Note: the PDK is modified. The flow below ran on IHP SG13G2 with a modified .lib file, in which the cells' delays, pin capacitances and power were randomly rescaled. The results are therefore not those of the original IHP SG13G2. The other PDK files (.lef, .gds, wire RC) are unchanged.

==> src/rtl/alu_seq_pkg.sv <==
// Shared definitions for the sequential ALU: operation codes, FSM state
// encoding and the radix-4 Booth digit layout.
package alu_seq_pkg;

   localparam logic [1:0] OP_ADD = 2'b00;
   localparam logic [1:0] OP_SUB = 2'b01;
   localparam logic [1:0] OP_MUL = 2'b10;
   localparam logic [1:0] OP_DIV = 2'b11;

   localparam logic [2:0] IDLE   = 3'd0;
   localparam logic [2:0] LOAD_Y = 3'd1;
   localparam logic [2:0] EXEC   = 3'd2;
   localparam logic [2:0] OUT_HI = 3'd3;
   localparam logic [2:0] OUT_LO = 3'd4;

   // One Booth digit in {0, +-1, +-2} form: magnitude is 0, 1 or 2 times X.
   typedef struct packed {
      logic zero;
      logic neg;
      logic two;
   } booth_digit_t;

endpackage

==> src/rtl/adder_rca.sv <==
// Ripple-carry adder; subtraction is done by the caller inverting b and
// setting carry_in.
module adder_rca #(
   parameter int unsigned WIDTH = 8
) (
   input  logic [WIDTH-1:0] a,
   input  logic [WIDTH-1:0] b,
   input  logic             carry_in,
   output logic [WIDTH-1:0] sum,
   output logic             carry_out
);

   logic [WIDTH:0] c;

   always_comb begin
      c    = '0;
      sum  = '0;
      c[0] = carry_in;
      for (int unsigned i = 0; i < WIDTH; i++) begin
         sum[i]   = a[i] ^ b[i] ^ c[i];
         c[i+1]   = (a[i] & b[i]) | (c[i] & (a[i] ^ b[i]));
      end
      carry_out = c[WIDTH];
   end

endmodule

==> src/rtl/booth4_recoder.sv <==
// Radix-4 Booth recoder: {y[i+1], y[i], y[i-1]} to a signed digit in {0, +-X, +-2X}.
module booth4_recoder
   import alu_seq_pkg::*;
(
   input  logic [2:0]   bits,
   output booth_digit_t digit
);

   always_comb begin
      digit      = '0;
      digit.zero = (bits == 3'b000) || (bits == 3'b111);
      digit.neg  = bits[2] & ~(bits[1] & bits[0]);
      digit.two  = (bits == 3'b011) || (bits == 3'b100);
   end

endmodule

==> src/rtl/alu_seq_param.sv <==
// Sequential ALU: add/sub in one cycle, signed radix-4 Booth multiply and
// unsigned restoring division iterated in EXEC, results returned as hi/lo beats.
module alu_seq_param
   import alu_seq_pkg::*;
#(
   parameter int unsigned WIDTH = 8
) (
   input  logic             clk,
   input  logic             reset,
   input  logic             BEGIN,
   input  logic [1:0]       op_code,
   input  logic [WIDTH-1:0] inbus,
   output logic [WIDTH-1:0] outbus,
   output logic             out_valid,
   output logic             busy,
   output logic             END,
   output logic             div_by_zero,
   output logic [2:0]       state_debug
);

   localparam int unsigned N  = WIDTH + 2;
   localparam int unsigned CW = $clog2(WIDTH) + 1;
   localparam logic [CW-1:0] MUL_LAST = CW'(WIDTH / 2 - 1);
   localparam logic [CW-1:0] DIV_LAST = CW'(WIDTH - 1);

   logic [2:0]       state, state_nxt;
   logic [1:0]       op_r;
   logic [WIDTH-1:0] xr, yr;
   logic [N-1:0]     acc;
   logic             y_m1;
   logic [CW-1:0]    cnt;
   logic             dbz_r, busy_r, valid_r;

   logic             exec_done;
   booth_digit_t     digit;
   logic [N-1:0]     pp_mag;
   logic [N-1:0]     add_a, add_b, add_sum;
   logic             add_cin, add_co;
   logic [WIDTH:0]   rem_sh;
   logic [WIDTH-1:0] hi, lo;

   booth4_recoder u_recoder (
      .bits  ({yr[1], yr[0], y_m1}),
      .digit (digit)
   );

   adder_rca #(.WIDTH(N)) u_adder (
      .a         (add_a),
      .b         (add_b),
      .carry_in  (add_cin),
      .sum       (add_sum),
      .carry_out (add_co)
   );

   // For DIV, xr holds the divisor and yr shifts the dividend out / quotient in.
   always_comb begin
      add_a   = '0;
      add_b   = '0;
      add_cin = 1'b0;
      pp_mag  = '0;
      rem_sh  = {acc[WIDTH-1:0], yr[WIDTH-1]};
      case (op_r)
         OP_ADD: begin
            add_a = {2'b00, xr};
            add_b = {2'b00, yr};
         end
         OP_SUB: begin
            add_a   = {2'b00, xr};
            add_b   = ~{2'b00, yr};
            add_cin = 1'b1;
         end
         OP_MUL: begin
            if (!digit.zero)
               pp_mag = digit.two ? {xr[WIDTH-1], xr, 1'b0} : {{2{xr[WIDTH-1]}}, xr};
            add_a   = acc;
            add_b   = digit.neg ? ~pp_mag : pp_mag;
            add_cin = digit.neg;
         end
         default: begin
            add_a   = {1'b0, rem_sh};
            add_b   = ~{2'b00, xr};
            add_cin = 1'b1;
         end
      endcase
   end

   always_comb begin
      exec_done = 1'b1;
      case (op_r)
         OP_MUL:  exec_done = (cnt == MUL_LAST);
         OP_DIV:  exec_done = dbz_r || (cnt == DIV_LAST);
         default: exec_done = 1'b1;
      endcase
   end

   always_comb begin
      state_nxt = state;
      case (state)
         IDLE:    if (BEGIN) state_nxt = LOAD_Y;
         LOAD_Y:  state_nxt = EXEC;
         EXEC:    if (exec_done) state_nxt = OUT_HI;
         OUT_HI:  state_nxt = OUT_LO;
         OUT_LO:  state_nxt = IDLE;
         default: state_nxt = IDLE;
      endcase
   end

   always_ff @(posedge clk or negedge reset) begin
      if (!reset) begin
         state   <= IDLE;
         op_r    <= '0;
         xr      <= '0;
         yr      <= '0;
         acc     <= '0;
         y_m1    <= 1'b0;
         cnt     <= '0;
         dbz_r   <= 1'b0;
         busy_r  <= 1'b0;
         valid_r <= 1'b0;
      end else begin
         state   <= state_nxt;
         busy_r  <= (state_nxt != IDLE);
         valid_r <= (state_nxt == OUT_HI) || (state_nxt == OUT_LO);
         case (state)
            IDLE: begin
               if (BEGIN) begin
                  xr    <= inbus;
                  op_r  <= op_code;
                  dbz_r <= 1'b0;
               end
            end
            LOAD_Y: begin
               cnt  <= '0;
               acc  <= '0;
               y_m1 <= 1'b0;
               if (op_r == OP_DIV) begin
                  yr    <= xr;
                  xr    <= inbus;
                  dbz_r <= (inbus == '0);
               end else begin
                  yr <= inbus;
               end
            end
            EXEC: begin
               cnt <= cnt + CW'(1);
               case (op_r)
                  OP_ADD, OP_SUB: acc <= add_sum;
                  OP_MUL: begin
                     acc  <= {{2{add_sum[N-1]}}, add_sum[N-1:2]};
                     yr   <= {add_sum[1:0], yr[WIDTH-1:2]};
                     y_m1 <= yr[1];
                  end
                  default: begin
                     // carry out of R - Y means no borrow: keep difference, quotient bit 1
                     if (!dbz_r) begin
                        acc <= add_co ? {2'b00, add_sum[WIDTH-1:0]} : {2'b00, rem_sh[WIDTH-1:0]};
                        yr  <= {yr[WIDTH-2:0], add_co};
                     end
                  end
               endcase
            end
            default: ;
         endcase
      end
   end

   always_comb begin
      hi = acc[WIDTH-1:0];
      lo = yr;
      case (op_r)
         OP_ADD, OP_SUB: begin
            hi = {{(WIDTH-1){1'b0}}, acc[WIDTH]};
            lo = acc[WIDTH-1:0];
         end
         OP_DIV: begin
            if (dbz_r) begin
               hi = yr;
               lo = '1;
            end
         end
         default: ;
      endcase
   end

   assign outbus      = (state == OUT_HI) ? hi : (state == OUT_LO) ? lo : '0;
   assign END         = (state == OUT_LO);
   assign out_valid   = valid_r;
   assign busy        = busy_r;
   assign div_by_zero = dbz_r;
   assign state_debug = state;

endmodule

==> config.mk <==
export PLATFORM = ihp-sg13g2
export DESIGN_NAME = alu_seq_param
export DESIGN_NICKNAME = d
export VERILOG_FILES = /design/src/rtl/alu_seq_pkg.sv /design/src/rtl/adder_rca.sv /design/src/rtl/booth4_recoder.sv /design/src/rtl/alu_seq_param.sv
export SDC_FILE = /design/constraint.sdc
export NUM_CORES = 1
export LEC_CHECK = 0
export ABC_AREA = 1
export BUFFER_PORTS_ARGS = -buffer_cell sg13g2_buf_2
export CORE_UTILIZATION = 68
export CTS_BUF_LIST = sg13g2_buf_2 sg13g2_buf_4 sg13g2_buf_8
export CTS_CLUSTER_SIZE = 6
export DETAILED_ROUTE_END_ITERATION = 8
export LIB_FILES = /design/modified/sg13g2_stdcell_typ_1p20V_25C.lib
export PLACE_DENSITY = 0.95
export SYNTH_ARGS = -nofsm -noshare
export SYNTH_HDL_FRONTEND = slang
export SYNTH_SLANG_ARGS = --single-unit
==> constraint.sdc <==
create_clock -name clk -period 7.9 [get_ports clk]
set_input_delay 0.395 -clock clk [delete_from_list [all_inputs] [get_ports clk]]
set_output_delay 0.395 -clock clk [all_outputs]
set_load 0.01 [all_outputs]
==> ihp-sg13g2_excerpts/config.mk <==
# Excerpt of ihp-sg13g2/config.mk
# The design's config.mk overrides what is set with ?=.
export DONT_USE_CELLS += \
sg13g2_lgcp_1 \
sg13g2_sighold \
sg13g2_slgcp_1 \
sg13g2_dfrbp_2
export IO_PLACER_V ?= Metal2
export IO_PLACER_H ?= Metal3
export CORE_MARGIN ?= 17.5
export PLACE_DENSITY ?= 0.65
export MIN_ROUTING_LAYER    ?= Metal2
export MAX_ROUTING_LAYER    ?= Metal5
==> ihp-sg13g2_excerpts/tech.lef <==
# Excerpt of ihp-sg13g2/lef/sg13g2_tech.lef
LAYER Metal1
  TYPE ROUTING ;
  DIRECTION HORIZONTAL ;
  PITCH 0.42 ;
  WIDTH 0.16 ;
END Metal1
LAYER Metal2
  TYPE ROUTING ;
  DIRECTION VERTICAL ;
  PITCH 0.48 ;
  WIDTH 0.20 ;
END Metal2
LAYER Metal3
  TYPE ROUTING ;
  DIRECTION HORIZONTAL ;
  PITCH 0.42 ;
  WIDTH 0.20 ;
END Metal3
LAYER Metal4
  TYPE ROUTING ;
  DIRECTION VERTICAL ;
  PITCH 0.48 ;
  WIDTH 0.20 ;
END Metal4
LAYER Metal5
  TYPE ROUTING ;
  DIRECTION HORIZONTAL ;
  PITCH 0.42 ;
  WIDTH 0.20 ;
END Metal5
# Excerpt of ihp-sg13g2/lef/sg13g2_stdcell.lef
SITE CoreSite
  CLASS CORE ;
  SIZE 0.48 BY 3.78 ;
END CoreSite
==> ihp-sg13g2_excerpts/setRC.tcl <==
# Excerpt of ihp-sg13g2/setRC.tcl
# Resistance in kohm and capacitance in pF, per um of wire. Final timing uses extracted values instead.
set_layer_rc -layer Metal2 -resistance 2.53519E-03 -capacitance 1.69121E-04
set_layer_rc -layer Metal3 -resistance 1.54329E-03 -capacitance 1.82832E-04
set_layer_rc -layer Metal4 -resistance 6.31424E-04 -capacitance 1.66454E-04
set_layer_rc -layer Metal5 -resistance 6.84051E-04 -capacitance 8.57431E-05
set_wire_rc -signal -resistance 2.07259E-03 -capacitance 1.73072E-04
set_wire_rc -clock -resistance 2.48603E-03 -capacitance 1.44812E-04
==> ihp-sg13g2_excerpts/modified/cells.lib <==
/* Modified .lib (not the original IHP SG13G2 values) */
/* An excerpt, not the whole library; the values are the modified ones that the flow read. It holds,
   for a selection of cell families, the type with the most total area after synthesis (run 1). Some
   cells of the worst setup path after synthesis (run 1) are included. Delay tables are given for
   some arcs of that path, cut to the rows and columns near its slews and loads. Where several
   tables fit an arc's edges, the slowest sets its delay; tables that set no delay on this path are
   left out. Further tables are examples, with their first few index points only. Everything else is
   left out. */
/* /design/modified/sg13g2_stdcell_typ_1p20V_25C.lib (modified) */
library (sg13g2_stdcell_typ_1p20V_25C) {
  delay_model : table_lookup;
  capacitive_load_unit (1,pf);
  leakage_power_unit : "1pW";
  time_unit : "1ns";
  voltage_unit : "1V";
  input_threshold_pct_fall : 50;
  input_threshold_pct_rise : 50;
  nom_voltage : 1.2;
  output_threshold_pct_fall : 50;
  output_threshold_pct_rise : 50;
  slew_lower_threshold_pct_fall : 20;
  slew_lower_threshold_pct_rise : 20;
  slew_upper_threshold_pct_fall : 80;
  slew_upper_threshold_pct_rise : 80;
  power_lut_template (POWER_7x7ds1) {
    variable_1 : input_transition_time;
    variable_2 : total_output_net_capacitance;
  }
  lu_table_template (TIMING_DELAY_7x7ds1) {
    variable_1 : input_net_transition;
    variable_2 : total_output_net_capacitance;
  }
  power_lut_template (passive_POWER_7x1ds1) {
    variable_1 : input_transition_time;
  }
  cell (sg13g2_a221oi_1) {
    area : 14.5152;
    cell_leakage_power : 178.377;
    pin (Y) {
      direction : "output";
      function : "!((A1*A2)+(B1*B2)+C1)";
      timing () {
        related_pin : "A1";
        timing_sense : negative_unate;
        timing_type : combinational;
        cell_rise (TIMING_DELAY_7x7ds1) {
          index_1 ("0.0186, 0.0966, 0.174");
          index_2 ("0.001, 0.0234, 0.039");
          values ( \
            "0.224259, 0.645435, 0.934334", \
            "0.283788, 0.70938, 0.998997", \
            "0.325103, 0.757581, 1.04781" \
          );
        }
      }
    }
    pin (A1) {
      direction : "input";
      capacitance : 0.00320387;
    }
    pin (A2) {
      direction : "input";
      capacitance : 0.00324267;
    }
    pin (B1) {
      direction : "input";
      capacitance : 0.00315849;
    }
    pin (B2) {
      direction : "input";
      capacitance : 0.00326224;
    }
    pin (C1) {
      direction : "input";
      capacitance : 0.00308437;
    }
  }
  cell (sg13g2_and2_1) {
    area : 9.072;
    cell_leakage_power : 111.464;
    pin (X) {
      direction : "output";
      function : "(A*B)";
      timing () {
        related_pin : "A";
        timing_sense : positive_unate;
        timing_type : combinational;
        cell_rise (TIMING_DELAY_7x7ds1) {
          index_1 ("0.0186, 0.0966, 0.174");
          index_2 ("0.001, 0.0234");
          values ( \
            "0.0961314, 0.195869", \
            "0.142806, 0.243955", \
            "0.173436, 0.275783" \
          );
        }
      }
    }
    pin (A) {
      direction : "input";
      capacitance : 0.00272054;
    }
    pin (B) {
      direction : "input";
      capacitance : 0.00271365;
    }
  }
  cell (sg13g2_buf_1) {
    area : 7.2576;
    cell_leakage_power : 111.42;
    pin (X) {
      direction : "output";
      function : "A";
    }
    pin (A) {
      direction : "input";
      capacitance : 0.00248973;
    }
  }
  cell (sg13g2_buf_8) {
    area : 23.5872;
    pin (X) {
      direction : "output";
      function : "A";
      timing () {
        related_pin : "A";
        timing_sense : positive_unate;
        timing_type : combinational;
        cell_fall (TIMING_DELAY_7x7ds1) {
          index_1 ("0.0966, 0.174");
          index_2 ("0.001, 0.1872, 0.312");
          values ( \
            "0.137271, 0.228723, 0.277739", \
            "0.171164, 0.26558, 0.314616" \
          );
        }
      }
    }
    pin (A) {
      direction : "input";
      capacitance : 0.00942236;
    }
  }
  cell (sg13g2_dfrbpq_1) {
    area : 48.9888;
    cell_leakage_power : 474.78;
    pin (Q) {
      direction : "output";
      function : "IQ";
      timing () {
        related_pin : "CLK";
        timing_sense : non_unate;
        timing_type : rising_edge;
        cell_fall (TIMING_DELAY_7x7ds1) {
          index_1 ("0.0186, 0.0966");
          index_2 ("0.001, 0.0234, 0.039");
          values ( \
            "0.288513, 0.391051, 0.455777", \
            "0.358842, 0.461615, 0.526598" \
          );
        }
      }
    }
    pin (CLK) {
      direction : "input";
      capacitance : 0.00324053;
      internal_power () {
        rise_power (passive_POWER_7x1ds1) {
          index_1 ("0.0186, 0.0966");
          values ( \
            "0.0117096, 0.0113001" \
          );
        }
      }
    }
    pin (D) {
      direction : "input";
      capacitance : 0.00166096;
    }
    pin (RESET_B) {
      direction : "input";
      capacitance : 0.00595139;
    }
    ff (IQ,IQN) {
      clear : "RESET_B'";
      clocked_on : "CLK";
      next_state : "D";
    }
  }
  cell (sg13g2_inv_1) {
    area : 5.4432;
    cell_leakage_power : 32.1316;
    pin (Y) {
      direction : "output";
      function : "!(A)";
    }
    pin (A) {
      direction : "input";
      capacitance : 0.00249468;
    }
  }
  cell (sg13g2_inv_2) {
    area : 7.2576;
    pin (Y) {
      direction : "output";
      function : "!(A)";
      timing () {
        related_pin : "A";
        timing_sense : negative_unate;
        timing_type : combinational;
        cell_fall (TIMING_DELAY_7x7ds1) {
          index_1 ("0.0186, 0.0966, 0.174");
          index_2 ("0.001, 0.0468, 0.078");
          values ( \
            "0.0263003, 0.108934, 0.161357", \
            "0.0520115, 0.178218, 0.235661", \
            "0.0653025, 0.229809, 0.29733" \
          );
        }
      }
    }
    pin (A) {
      direction : "input";
      capacitance : 0.00493715;
    }
  }
  cell (sg13g2_nand2_1) {
    area : 7.2576;
    cell_leakage_power : 44.6851;
    pin (Y) {
      direction : "output";
      function : "!(A*B)";
      internal_power () {
        related_pin : "B";
        rise_power (POWER_7x7ds1) {
          index_1 ("0.0186, 0.0966, 0.174");
          index_2 ("0.001, 0.0234");
          values ( \
            "0.00285804, 0.00307421", \
            "0.00263453, 0.00287476", \
            "0.00280498, 0.00278441" \
          );
        }
      }
    }
    pin (A) {
      direction : "input";
      capacitance : 0.00366513;
    }
    pin (B) {
      direction : "input";
      capacitance : 0.00378221;
    }
  }
  cell (sg13g2_nand2_2) {
    area : 10.8864;
    pin (Y) {
      direction : "output";
      function : "!(A*B)";
      timing () {
        related_pin : "A";
        timing_sense : negative_unate;
        timing_type : combinational;
        cell_rise (TIMING_DELAY_7x7ds1) {
          index_1 ("0.0186, 0.0966, 0.174");
          index_2 ("0.001, 0.0468");
          values ( \
            "0.0323028, 0.136975", \
            "0.0615756, 0.204376", \
            "0.0757196, 0.257482" \
          );
        }
      }
    }
    pin (A) {
      direction : "input";
      capacitance : 0.00710136;
    }
    pin (B) {
      direction : "input";
      capacitance : 0.00725568;
    }
  }
  cell (sg13g2_nor2_1) {
    area : 7.2576;
    cell_leakage_power : 55.5587;
    pin (Y) {
      direction : "output";
      function : "!(A+B)";
    }
    pin (A) {
      direction : "input";
      capacitance : 0.00258458;
    }
    pin (B) {
      direction : "input";
      capacitance : 0.0024812;
    }
  }
  cell (sg13g2_nor2_2) {
    area : 10.8864;
    pin (Y) {
      direction : "output";
      function : "!(A+B)";
      timing () {
        related_pin : "A";
        timing_sense : negative_unate;
        timing_type : combinational;
        cell_rise (TIMING_DELAY_7x7ds1) {
          index_1 ("0.0186, 0.0966");
          index_2 ("0.001, 0.0234");
          values ( \
            "0.0764255, 0.206034", \
            "0.121693, 0.265582" \
          );
        }
      }
    }
    pin (A) {
      direction : "input";
      capacitance : 0.00493282;
    }
    pin (B) {
      direction : "input";
      capacitance : 0.00476367;
    }
  }
  cell (sg13g2_o21ai_1) {
    area : 9.072;
    cell_leakage_power : 79.7832;
    pin (Y) {
      direction : "output";
      function : "!((A1+A2)*B1)";
      timing () {
        related_pin : "A1";
        timing_sense : negative_unate;
        timing_type : combinational;
        cell_rise (TIMING_DELAY_7x7ds1) {
          index_1 ("0.0186, 0.0966");
          index_2 ("0.001, 0.0234");
          values ( \
            "0.0909044, 0.304133", \
            "0.129674, 0.348204" \
          );
        }
      }
      internal_power () {
        related_pin : "B1";
        rise_power (POWER_7x7ds1) {
          index_1 ("0.0186, 0.0966, 0.174");
          index_2 ("0.001, 0.0234, 0.039");
          values ( \
            "0.00205411, 0.00267701, 0.00266777", \
            "0.00186809, 0.00239073, 0.002438", \
            "0.00204793, 0.00221528, 0.00238067" \
          );
        }
      }
    }
    pin (A1) {
      direction : "input";
      capacitance : 0.00286582;
    }
    pin (A2) {
      direction : "input";
      capacitance : 0.00283951;
    }
    pin (B1) {
      direction : "input";
      capacitance : 0.00272819;
    }
  }
  cell (sg13g2_xnor2_1) {
    area : 14.5152;
    cell_leakage_power : 220.087;
    pin (Y) {
      direction : "output";
      function : "!(A^B)";
      timing () {
        related_pin : "B";
        timing_sense : positive_unate;
        timing_type : combinational;
        when : "A";
        cell_fall (TIMING_DELAY_7x7ds1) {
          index_1 ("0.0966, 0.174, 0.3294");
          index_2 ("0.001, 0.0234");
          values ( \
            "0.180887, 0.343861", \
            "0.217062, 0.382048", \
            "0.268926, 0.438504" \
          );
        }
      }
    }
    pin (A) {
      direction : "input";
      capacitance : 0.00522826;
    }
    pin (B) {
      direction : "input";
      capacitance : 0.00473213;
    }
  }
}
Results with the modified .lib:
* The excerpt's cells in the synthesized netlist (run 1)
Instances and area:
- dfrbpq_1 | number 39, total area 1910.6 µm²
- o21ai_1 | number 107, total area 970.7 µm²
- nand2_1 | number 114, total area 827.4 µm²
- inv_1 | number 79, total area 430.0 µm²
- nand2_2 | number 27, total area 293.9 µm²
- nor2_1 | number 26, total area 188.7 µm²
- xnor2_1 | number 13, total area 188.7 µm²
- a221oi_1 | number 11, total area 159.7 µm²
- buf_1 | number 17, total area 123.4 µm²
- and2_1 | number 10, total area 90.7 µm²
- nor2_2 | number 5, total area 54.4 µm²
- buf_8 | number 2, total area 47.2 µm²
- inv_2 | number 4, total area 29.0 µm²
- other types (19) | number 99, total area 1061.1 µm²
- all cells | number 553, total area 6375.5 µm²

* Cell delays on the worst setup path before layout (run 1)
No wires, ideal clock.
Start of the path: kind register -> register, clock arrival at the launching flip-flop 0.0000 ns
Arcs:
- dfrbpq_1 | pins CLK to Q, edge in and out rise to fall, input slew 0.0000 ns, fanout 1, load 0.0184 pF, arc delay 0.3515 ns
- buf_16 | pins A to X, edge in and out fall to fall, input slew 0.1206 ns, fanout 8, load 0.0274 pF, arc delay 0.1543 ns
- o21ai_1 | pins A1 to Y, edge in and out fall to rise, input slew 0.0341 ns, fanout 3, load 0.0155 pF, arc delay 0.2371 ns
- nand2_2 | pins B to Y, edge in and out rise to fall, input slew 0.2624 ns, fanout 3, load 0.0111 pF, arc delay 0.1795 ns
- buf_4 | pins A to X, edge in and out fall to fall, input slew 0.1153 ns, fanout 10, load 0.0348 pF, arc delay 0.1778 ns
- nand2_2 | pins A to Y, edge in and out fall to rise, input slew 0.0600 ns, fanout 1, load 0.0028 pF, arc delay 0.0528 ns
- o21ai_1 | pins B1 to Y, edge in and out rise to fall, input slew 0.0526 ns, fanout 2, load 0.0064 pF, arc delay 0.0878 ns
- nand2b_1 | pins A_N to Y, edge in and out fall to fall, input slew 0.0867 ns, fanout 1, load 0.0036 pF, arc delay 0.1612 ns
- nand3_1 | pins A to Y, edge in and out fall to rise, input slew 0.0752 ns, fanout 1, load 0.0037 pF, arc delay 0.0824 ns
- nand3_1 | pins A to Y, edge in and out rise to fall, input slew 0.0722 ns, fanout 2, load 0.0084 pF, arc delay 0.1724 ns
- xnor2_1 | pins B to Y, edge in and out fall to fall, input slew 0.1575 ns, fanout 2, load 0.0122 pF, arc delay 0.2918 ns
- nand2_2 | pins B to Y, edge in and out fall to rise, input slew 0.2245 ns, fanout 1, load 0.0072 pF, arc delay 0.1307 ns
- (+7 left out)
- nand2_2 | pins A to Y, edge in and out fall to rise, input slew 0.0944 ns, fanout 1, load 0.0072 pF, arc delay 0.0800 ns
- nand2_2 | pins A to Y, edge in and out rise to fall, input slew 0.0920 ns, fanout 2, load 0.0117 pF, arc delay 0.1192 ns
- nand2_2 | pins A to Y, edge in and out fall to rise, input slew 0.0927 ns, fanout 1, load 0.0072 pF, arc delay 0.0792 ns
- nand2_2 | pins A to Y, edge in and out rise to fall, input slew 0.0901 ns, fanout 3, load 0.0153 pF, arc delay 0.1332 ns
- nand2_2 | pins A to Y, edge in and out fall to rise, input slew 0.1074 ns, fanout 1, load 0.0072 pF, arc delay 0.0837 ns
- nand2_2 | pins A to Y, edge in and out rise to fall, input slew 0.0703 ns, fanout 4, load 0.0216 pF, arc delay 0.1470 ns
- buf_8 | pins A to X, edge in and out fall to fall, input slew 0.1293 ns, fanout 10, load 0.0476 pF, arc delay 0.1748 ns
- nand2_1 | pins A to Y, edge in and out fall to rise, input slew 0.0506 ns, fanout 1, load 0.0050 pF, arc delay 0.0702 ns
- inv_2 | pins A to Y, edge in and out rise to fall, input slew 0.0997 ns, fanout 1, load 0.0050 pF, arc delay 0.0636 ns
- nor2_2 | pins A to Y, edge in and out fall to rise, input slew 0.0423 ns, fanout 1, load 0.0030 pF, arc delay 0.1021 ns
- o21ai_1 | pins A2 to Y, edge in and out rise to fall, input slew 0.0849 ns, fanout 1, load 0.0026 pF, arc delay 0.0908 ns
- o21ai_1 | pins B1 to Y, edge in and out fall to rise, input slew 0.0893 ns, fanout 1, load 0.0016 pF, arc delay 0.0687 ns
At the end point: arrival time 4.0215 ns, required time 7.6255 ns, path slack 3.6040 ns

Results with the modified .lib:
==> metrics, run 1 <==
syn avg cell area=approximately 12 um^2; CTS tree=built; CTS Sinks=39; cells after synthesis=553; CTS HTree Levels=3; synth top area cells=dfrbpq_1, o21ai_1, nand2_1, inv_1, nand2_2; final period utilization=0.714; IO Count=28; crit path DAT=5.76 ns; fraction of layout cells with a size suffix above 1=0.132; Synth Register Bits=39; commonest non-fill, non-tap cell in the layout=nand2_1; fmax=approximately 0.18 GHz; CP max stage cell=dfrbpq_1; total negative setup slack=0 ns; Tapcells=0; drt pass-1 iters=4; vias after detailed routing=3937; WHS Endpoint=xr[5]$_DFFE_PN0P_; Buf+Inv Stages, Crit Path=6; ys flop type=dfrbpq_1; Worst Hold Launch=inbus[5]; Initial Utilization=0.699; largest net degree at the start of global routing=9; GRT Total Usage=0.113; Die X=132 um; Vias/cell=approximately 6.6; Clk Latency, worst-skew pair=~0.35 ns; commonest non-fill, non-tap cells in the layout=nand2_1, o21ai_1, inv_1; Synth top area share=0.300; CP Capture Type=flop; core area=a little over 9000 um^2; Max Slew Vio Count=0; worst-case reg-to-reg path depth=32; crit-path max FO=8; max-fanout violation count=0; CTS-repair resized insts=0; worst reg2reg path startpoint=op_r[1]$_DFFE_PN0P_; PortBufs=27; Top delay family on crit path=simple AND/OR/NAND/NOR gates; final wirelength=14200 um; Worst-path clk slew=0.07 ns; Max Cap Violations=0; largest area contributor in the netlist=dfrbpq_1; Seq/Total Area, Yosys=0.300; Die ar.=between 15000 and 20000 um^2; routed length on Metal4=around 1700 um; WL Metal2=6330 um; RSZ-0062 raised after global routing=no; WL Metal3=5950 um; first-pass GRT wire length=22400 um; FP Rows=25; Tightest Pin Transition=around 0.84 ns; reg2reg setup slack=roughly 2.3 ns; clk root buf=buf_4; Period minus WS final=5.64 ns; initial antenna violation count=0; area delta synth->final=4.52%; run status=finished clean; Finished Core Util=0.731; fin nets=607; antenna viol nets, final=0; critical path class=reg2reg; gp weighted congestion=0.554; number of global-route vias before repair=3647; post-DP HPWL=11400 um; Final setup viols=0; Residual DRC=0; hold depth=3; number of buffers created by CTS=9; Mapped Nets=566; synthesized area=6380 um^2; cts hold-fix bufs=0; drt wl/cell=23.9 um; Longest Clk Path Bufs=2; Distinct cells, synth=32; Fill cells=450; Remaining Overflow, GRT=0; Hold Fails Final Rpt=0; CP Data Required Time=8.02 ns; Max stage delay on crit path=0.59 ns; Worst path most repeated cell=nand2_2; headroom to the max-slew limit=0.665; # diodes=0; Critical Path Start Type=flop; Iteration-0 DRC Markers=444; highest routed layer=Metal5; setup repair bufs after CTS=0; Clock Skew=about 0.012 ns; HP Class=in2reg; synth warn=1; FF-to-FF End=acc[5]$_DFFE_PN0P_; Die Ht=132 um
[synth_stat cells (2+ instances only)]
library cell  instances
buf_1                17
and2_1               10
nand4_1               3
nand3_1              25
nor2_2                5
o21ai_1             107
nand3b_1              2
buf_4                 6
nand2_1             114
nor3_1                7
buf_2                 2
nor2_1               26
dfrbpq_1             39
inv_1                79
inv_2                 4
a21oi_1               9
xnor2_1              13
nor4_1                2
buf_8                 2
xor2_1                6
inv_4                 2
nor2b_1               2
nand2b_1             18
a221oi_1             11
a22oi_1               9
nand2_2              27
[cells by family after synthesis]
logic type,Yosys count,share of synthesized area
buffers and inverters,114,0.129
xor gates and xnor gates,19,0.0433
AOI/OAI and AO/OA,137,0.207
DFF,39,0.300
and+or+nand+nor,244,0.321
[sequential cells by signal, indices dropped and copies added, names as in the netlist]
signal,count
cnt,4
div_by_zero,1
acc,10
yr,8
out_valid,1
op_r,2
busy,1
y_m1,1
state_debug,3
xr,8
[routing by layer]
layer	global-route usage	vias to the layer above
Metal3	0.171	335
Metal4	0.0100	18
Metal5	0.00310	-
Metal2	0.285	1694
Metal1	-	1890
[worst max-delay path by stage]
| stage | from | to | slack [ns] | cells after the start |
|---|---|---|---|---|
| floorplan | yr[0]$_DFFE_PN0P_ | acc[5]$_DFFE_PN0P_ | 3.60 | 30 |
| finish | op_r[1]$_DFFE_PN0P_ | acc[5]$_DFFE_PN0P_ | 2.26 | 32 |
| global route | op_r[1]$_DFFE_PN0P_ | acc[2]$_DFFE_PN0P_ | 1.84 | 32 |
| CTS | op_r[1]$_DFFE_PN0P_ | acc[5]$_DFFE_PN0P_ | 2.36 | 32 |
| global placement | op_r[1]$_DFFE_PN0P_ | acc[5]$_DFFE_PN0P_ | 2.76 | 32 |
| detailed placement | op_r[1]$_DFFE_PN0P_ | acc[5]$_DFFE_PN0P_ | 2.42 | 30 |
[area by class of cell]
class                   instances  area, um^2  area share
flip-flops and latches         39        1910       0.287
repair buffers                 58         470      0.0705
inverters                      86         499      0.0749
clock buffers                  10         140      0.0210
multi-input cells             400        3650       0.547
[stage by stage]
stage	instance area, um^2	hold slack, ns	cells	worst slack, ns
3_5_place_dp	6520	0.546	583	2.42
3_3_place_gp	6520	0.540	583	2.76
5_1_grt	6660	0.296	593	1.84
4_1_cts	6660	0.316	593	2.36
6_report	6660	0.322	593	2.26
2_1_floorplan	6380	0.505	553	3.60
[tightest hold or removal path: stages]
cell	delay, ns
buf_2	0.08
nand2_1	0.06
o21ai_1	0.06
Power of run 1 is left out: the tool's default activity adds up to more than one toggle a clock period on the data nets, which glitch-free logic cannot reach.
==> run 2: changes to the inputs <==
--- a/config.mk
+++ b/config.mk
@@ -7,12 +7,12 @@
 export LEC_CHECK = 0
 export ABC_AREA = 1
 export BUFFER_PORTS_ARGS = -buffer_cell sg13g2_buf_2
-export CORE_UTILIZATION = 68
+export CORE_UTILIZATION = 63
 export CTS_BUF_LIST = sg13g2_buf_2 sg13g2_buf_4 sg13g2_buf_8
 export CTS_CLUSTER_SIZE = 6
 export DETAILED_ROUTE_END_ITERATION = 8
 export LIB_FILES = /design/modified/sg13g2_stdcell_typ_1p20V_25C.lib
-export PLACE_DENSITY = 0.95
+export PLACE_DENSITY = 0.9
 export SYNTH_ARGS = -nofsm -noshare
 export SYNTH_HDL_FRONTEND = slang
 export SYNTH_SLANG_ARGS = --single-unit
==> constraint.sdc (replaced) <==
create_clock -name clk -period 5.2 [get_ports clk]
set_input_delay 0.26 -clock clk [delete_from_list [all_inputs] [get_ports clk]]
set_output_delay 0.26 -clock clk [all_outputs]
set_load 0.01 [all_outputs]
Results with the modified .lib:
==> metrics, run 2 (synthesized netlist as in run 1, its figures left out) <==
crit path DAT=5.05 ns (-0.71 ns); Remaining Overflow, GRT=0 (unchanged); crit-path max FO=8 (unchanged); clk root buf=buf_4; HP Class=in2reg; CTS tree=built; Critical path origin=yr[0]$_DFFE_PN0P_; commonest non-fill, non-tap cells in the layout=nand2_1, o21ai_1, inv_1; PortBufs=27 (unchanged); vias after detailed routing=4083 (+3.7%); CP Capture Type=flop; Tightest Pin Transition=0.881 ns (+0.0418 ns); max-fanout violation count=0 (unchanged); headroom to the max-slew limit=0.649 (-0.0167); highest routed layer=Metal5; core area=9860 um^2 (+8.1%); Iteration-0 DRC Markers=439 (-1.1%); Largest Register=acc; worst reg2reg path startpoint=yr[0]$_DFFE_PN0P_; fraction of layout cells with a size suffix above 1=0.141 (+0.00947); drt wl/cell=24.3 um (+1.4%); GRT Total Usage=0.111 (-0.00243); Die Ht=136 um (+2.9%); dpl ws=-0.0138 ns (-2.44 ns); CTS HTree Levels=3 (unchanged); max reg flops=10 (unchanged); Clk Latency, worst-skew pair=0.34 ns (about the same); largest net degree at the start of global routing=9 (unchanged); multi-input logic area=3650 um^2 (about the same); biggest regs=acc x10, xr x8, yr x8; Hold Fails Final Rpt=0 (unchanged); initial antenna violation count=0 (unchanged); routed length on Metal4=1840 um (+5.4%); Max Slew Vio Count=0 (unchanged); number of global-route vias before repair=3658 (+0.30%); FP Rows=26 (+4.0%); final period utilization=0.945 (+0.232); Die ar.=18400 um^2 (+5.8%); gp weighted congestion=0.539 (-2.7%); Vias/cell=6.62 (-0.33%); Fill cells=470 (+4.4%); Initial Utilization=0.647 (-0.0526); post-DP HPWL=11600 um (+1.8%); cts hold-fix bufs=0 (unchanged); CP max stage cell=dfrbpq_2; run status=finished clean; IO Count=28 (unchanged); Final Instance Area=6870 um^2 (+3.0%); Die X=136 um (+2.9%); area delta synth->final=7.71%; Final setup viols=0 (unchanged); WL Metal3=6330 um (+6.3%); Max stage delay on crit path=0.45 ns (-0.14 ns); Longest Clk Path Bufs=2 (unchanged); Tapcells=0 (unchanged); Residual DRC=0 (unchanged); CP Data Required Time=5.33 ns (-2.69 ns); drt pass-1 iters=5 (+1); commonest non-fill, non-tap cell in the layout=nand2_1; Worst-path clk slew=0.07 ns (about the same); first-pass GRT wire length=23100 um (+3.2%); Clock Skew=0.0155 ns (+0.00356 ns); Worst Hold Launch=inbus[5]; fin nets=631 (+4.0%); Period minus WS final=4.92 ns (-0.722 ns); final wirelength=15000 um (+5.5%); fmax=0.203 GHz (+15%); CTS Sinks=39 (unchanged); Max Cap Violations=0 (unchanged); WL Metal2=6750 um (+6.7%); Area after DPL=6550 um^2 (+0.44%); worst-case hold slack=0.196 ns (-0.126 ns); number of buffers created by CTS=9 (unchanged); critical path class=reg2reg; Critical Path Start Type=flop; Register Area=1920 um^2 (+0.48%); Worst path most repeated cell=nand2_2; antenna viol nets, final=0 (unchanged); Final WS setup=0.284 ns (-1.98 ns); # diodes=0 (unchanged)
==> run 2: worst paths after layout <==
path | to | slack [ns] | cells past startpoint
setup / recovery | acc[2]$_DFFE_PN0P_ | 0.28 | 32
hold / removal | xr[5]$_DFFE_PN0P_ | 0.20 | 3
setup reg to reg | acc[2]$_DFFE_PN0P_ | 0.28 | 32
hold reg to reg | acc[9]$_DFFE_PN0P_ | 0.60 | 2
max in group asynchronous | yr[4]$_DFFE_PN0P_ | 3.88 | 3
min in group asynchronous | op_r[0]$_DFFE_PN0P_ | 0.34 | 1
==> run 2: critical path, delay by kind of cell, from the launching register on <==
kind | cells | cell delay, ns
flip-flops | 1 | 0.45
AND/OR/NAND/NOR | 23 | 3.04
buffers and inverters | 3 | 0.38
AO/OA/AOI/OAI | 6 | 0.84
==> run 2: stage by stage <==
stage,util,TNS [ns],cells
after floorplan,-,0,553
after CTS,0.680,0,598
after global routing,0.697,-0.130,617
final,0.697,0,617
after global placement,0.665,0,587
after detailed placement,0.665,-0.0138,587
==> run 2: per-layer routing <==
layer / GRT usage / vias up
Metal1: - / 1935
Metal2: 0.278 / 1815
Metal3: 0.170 / 326
Metal4: 0.00895 / 7
Metal5: 0 / -
==> run 2: cell type report <==
type                    count  share of cell area
multi-input cells         400               0.531
flip-flops and latches     39               0.280
repair buffers             82              0.0962
inverters                  86              0.0727
clock buffers              10              0.0203
==> run 2: what timing repair did <==
item | in CTS | in global routing
setup buffers | 1 | 19
resized for setup | 1 | 10
setup endpoints to repair | 2 | 8
pin swaps | 1 | 4
Power of run 2 is left out for the same reason.
==> run 3: changes to the inputs <==
--- a/config.mk
+++ b/config.mk
@@ -15,4 +15,5 @@
 export PLACE_DENSITY = 0.9
 export SYNTH_ARGS = -nofsm -noshare
 export SYNTH_HDL_FRONTEND = slang
+export SYNTH_HIERARCHICAL = 1
 export SYNTH_SLANG_ARGS = --single-unit
Results with the modified .lib:
==> metrics, run 3 <==
dpl ws=-0.174 ns (-0.160 ns); ys flop type=dfrbpq_1; Worst Hold Launch=inbus[7]; fmax=0.193 GHz (-5.3%); Remaining Overflow, GRT=0 (unchanged); Vias/cell=6.42 (-3.1%); Residual DRC=0 (unchanged); headroom to the max-slew limit=0.687 (+0.0388); Final setup viols=0 (unchanged); drt pass-1 iters=5 (unchanged); PortBufs=27 (unchanged); Buf+Inv Stages, Crit Path=3 (unchanged); commonest non-fill, non-tap cells in the layout=nand2_1, o21ai_1, inv_1; Critical Path Start Type=flop; Synth Register Bits=39 (unchanged); initial antenna violation count=0 (unchanged); Clk Latency, worst-skew pair=0.36 ns (+0.02 ns); synth warn=5 (+4); Max stage delay on crit path=0.43 ns (-0.02 ns); biggest regs=acc x10, xr x8, yr x8; CP max stage cell=dfrbpq_2; number of buffers created by CTS=9 (unchanged); number of global-route vias before repair=3602 (-1.5%); worst-case reg-to-reg path depth=34 (+6.3%); reg2reg setup slack=0.01 ns (-0.27 ns); max reg flops=10 (unchanged); cells after synthesis=560 (+1.3%); Tightest Pin Transition=0.784 ns (-0.0974 ns); Die Ht=134 um (-1.2%); CTS HTree Levels=3 (unchanged); CTS Sinks=39 (unchanged); Top delay family on crit path=simple AND/OR/NAND/NOR gates; Final WS setup=0.0101 ns (-0.273 ns); Worst path most repeated cell=nand2_2; post-DP HPWL=11400 um (-1.9%); IO Count=28 (unchanged); synthesized area=6170 um^2 (-3.2%); fin nets=652 (+3.3%); critical path class=reg2reg; CP Capture Type=flop; Die ar.=18000 um^2 (-2.3%); Worst-path clk slew=0.07 ns (about the same); Final Instance Area=6910 um^2 (+0.58%); cts hold-fix bufs=0 (unchanged); Finished Core Util=0.743 (+0.0463); Period minus WS final=5.19 ns (+0.273 ns); largest area contributor in the netlist=dfrbpq_1; final period utilization=0.998 (+0.0526); gp weighted congestion=0.561 (+4.0%); Critical path origin=yr[0]$_DFFE_PN0P_; count leader, synth=nand2_1; first-pass GRT wire length=22300 um (-3.6%); RSZ-0062 raised after global routing=yes; largest net degree at the start of global routing=9 (unchanged); syn avg cell area=11.0 um^2 (-4.4%); Max Slew Vio Count=0 (unchanged); max-fanout violation count=0 (unchanged); # diodes=0 (unchanged); Area after DPL=6540 um^2 (-0.19%); worst reg2reg path startpoint=yr[0]$_DFFE_PN0P_; final wirelength=14400 um (-3.5%); FF-to-FF End=acc[0]$_DFFE_PN0P_; Die X=134 um (-1.2%); CTS tree=built; multi-input logic area=3670 um^2 (+0.70%); Synth top area share=0.309 (+0.00976); commonest non-fill, non-tap cell in the layout=nand2_1; Mapped Nets=573 (+1.2%); Fill cells=466 (-0.85%); hold depth=3 (unchanged); core area=9300 um^2 (-5.7%); WHS Endpoint=xr[7]$_DFFE_PN0P_; Largest Register=acc; drt wl/cell=22.6 um (-6.7%); Seq/Total Area, Yosys=0.309 (+0.00976); crit path DAT=5.30 ns (+0.25 ns); Max Cap Violations=0 (unchanged); vias after detailed routing=4093 (+0.24%); area delta synth->final=11.9%; routed length on Metal4=1790 um (-2.6%); GRT Total Usage=0.111 (about the same); HP Class=in2reg; clk root buf=buf_4; Distinct cells, synth=22 (-31%); antenna viol nets, final=0 (unchanged); Longest Clk Path Bufs=2 (unchanged); run status=finished clean; Initial Utilization=0.664 (+0.0173); CP Data Required Time=5.31 ns (-0.02 ns); WL Metal2=6690 um (-0.80%); synth top area cells=dfrbpq_1, nand2_1, o21ai_1, inv_1, nand3_1; Tapcells=0 (unchanged); WL Metal3=5760 um (-9.0%); Register Area=1920 um^2 (about the same); Commonest cells post-synth=nand2_1, o21ai_1, inv_1; crit-path max FO=5 (-3); fraction of layout cells with a size suffix above 1=0.133 (-0.00778); FP Rows=25 (-3.8%); Iteration-0 DRC Markers=536 (+22%); Hold Fails Final Rpt=0 (unchanged); Clock Skew=0.0168 ns (+0.00126 ns)
run 3: changes by cell type in the layout (fill, tap and decap cells not counted), moves of 12 or more:
cell / before / now
nand2_1: 113 / 149
nand3_1: 25 / 40
o21ai_1: 107 / 120
xnor2_1: 13 / 1
inv_1: 79 / 67
run 3: worst register-to-register path, delay by kind of cell, from the launching register on:
family                 cells  stage delay, ns
flip-flops                 1            0.43
buffers and inverters      3            0.37
AND/OR/NAND/NOR           26            3.42
AO/OA/AOI/OAI              5            0.72
run 3: through the flow:
step                      hold slack (ns)  TNS (ns)  std cells
after floorplan                     0.432         0        560
after global placement              0.546         0        607
after detailed placement            0.547    -0.996        607
after CTS                           0.160         0        619
after global routing                0.153     -2.68        638
final                               0.178         0        638
run 3: worst max path at each step:
stage                         endpoint  slack (ns)  depth (start not counted)
global placement    acc[6]$_DFFE_PN0P_        0.08                         33
detailed placement  acc[0]$_DFFE_PN0P_       -0.17                         33
finish              acc[0]$_DFFE_PN0P_        0.01                         34
global route        acc[0]$_DFFE_PN0P_       -0.32                         34
CTS                 acc[7]$_DFFE_PN0P_        0.02                         32
floorplan           acc[6]$_DFFE_PN0P_        0.03                         36
run 3: kinds of logic (layout without fill, tap and decap cells):
group	Yosys count	count (layout)	synth area share
AOI/OAI and AO/OA	128	128	0.189
and+or+nand+nor	275	275	0.359
DFF	39	39	0.309
buffers and inverters	100	178	0.101
xor gates and xnor gates	18	18	0.0423
run 3: timing repair:
action | in CTS | in global routing
pin swaps | 2 | 14
setup endpoints to repair | 9 | 10
gates resized for setup | 3 | 21
setup buffers | 2 | 19
hold endpoints to repair | 0 | 0
run 3: final cells by class:
class                           count  area share
Sequential cell                    39       0.278
Inverter                           74      0.0612
Multi-Input combinational cell    421       0.532
Clock buffer                       10      0.0202
Timing Repair Buffer               94       0.109
run 3: layer usage:
layer   vias up  GRT usage  part of all wire
Metal1     1971          -                 -
Metal2     1784      0.294              0.46
Metal3      316      0.159              0.40
Metal4       22    0.00342              0.12
Metal5        -    0.00366             0.014
Power of run 3 is left out for the same reason.
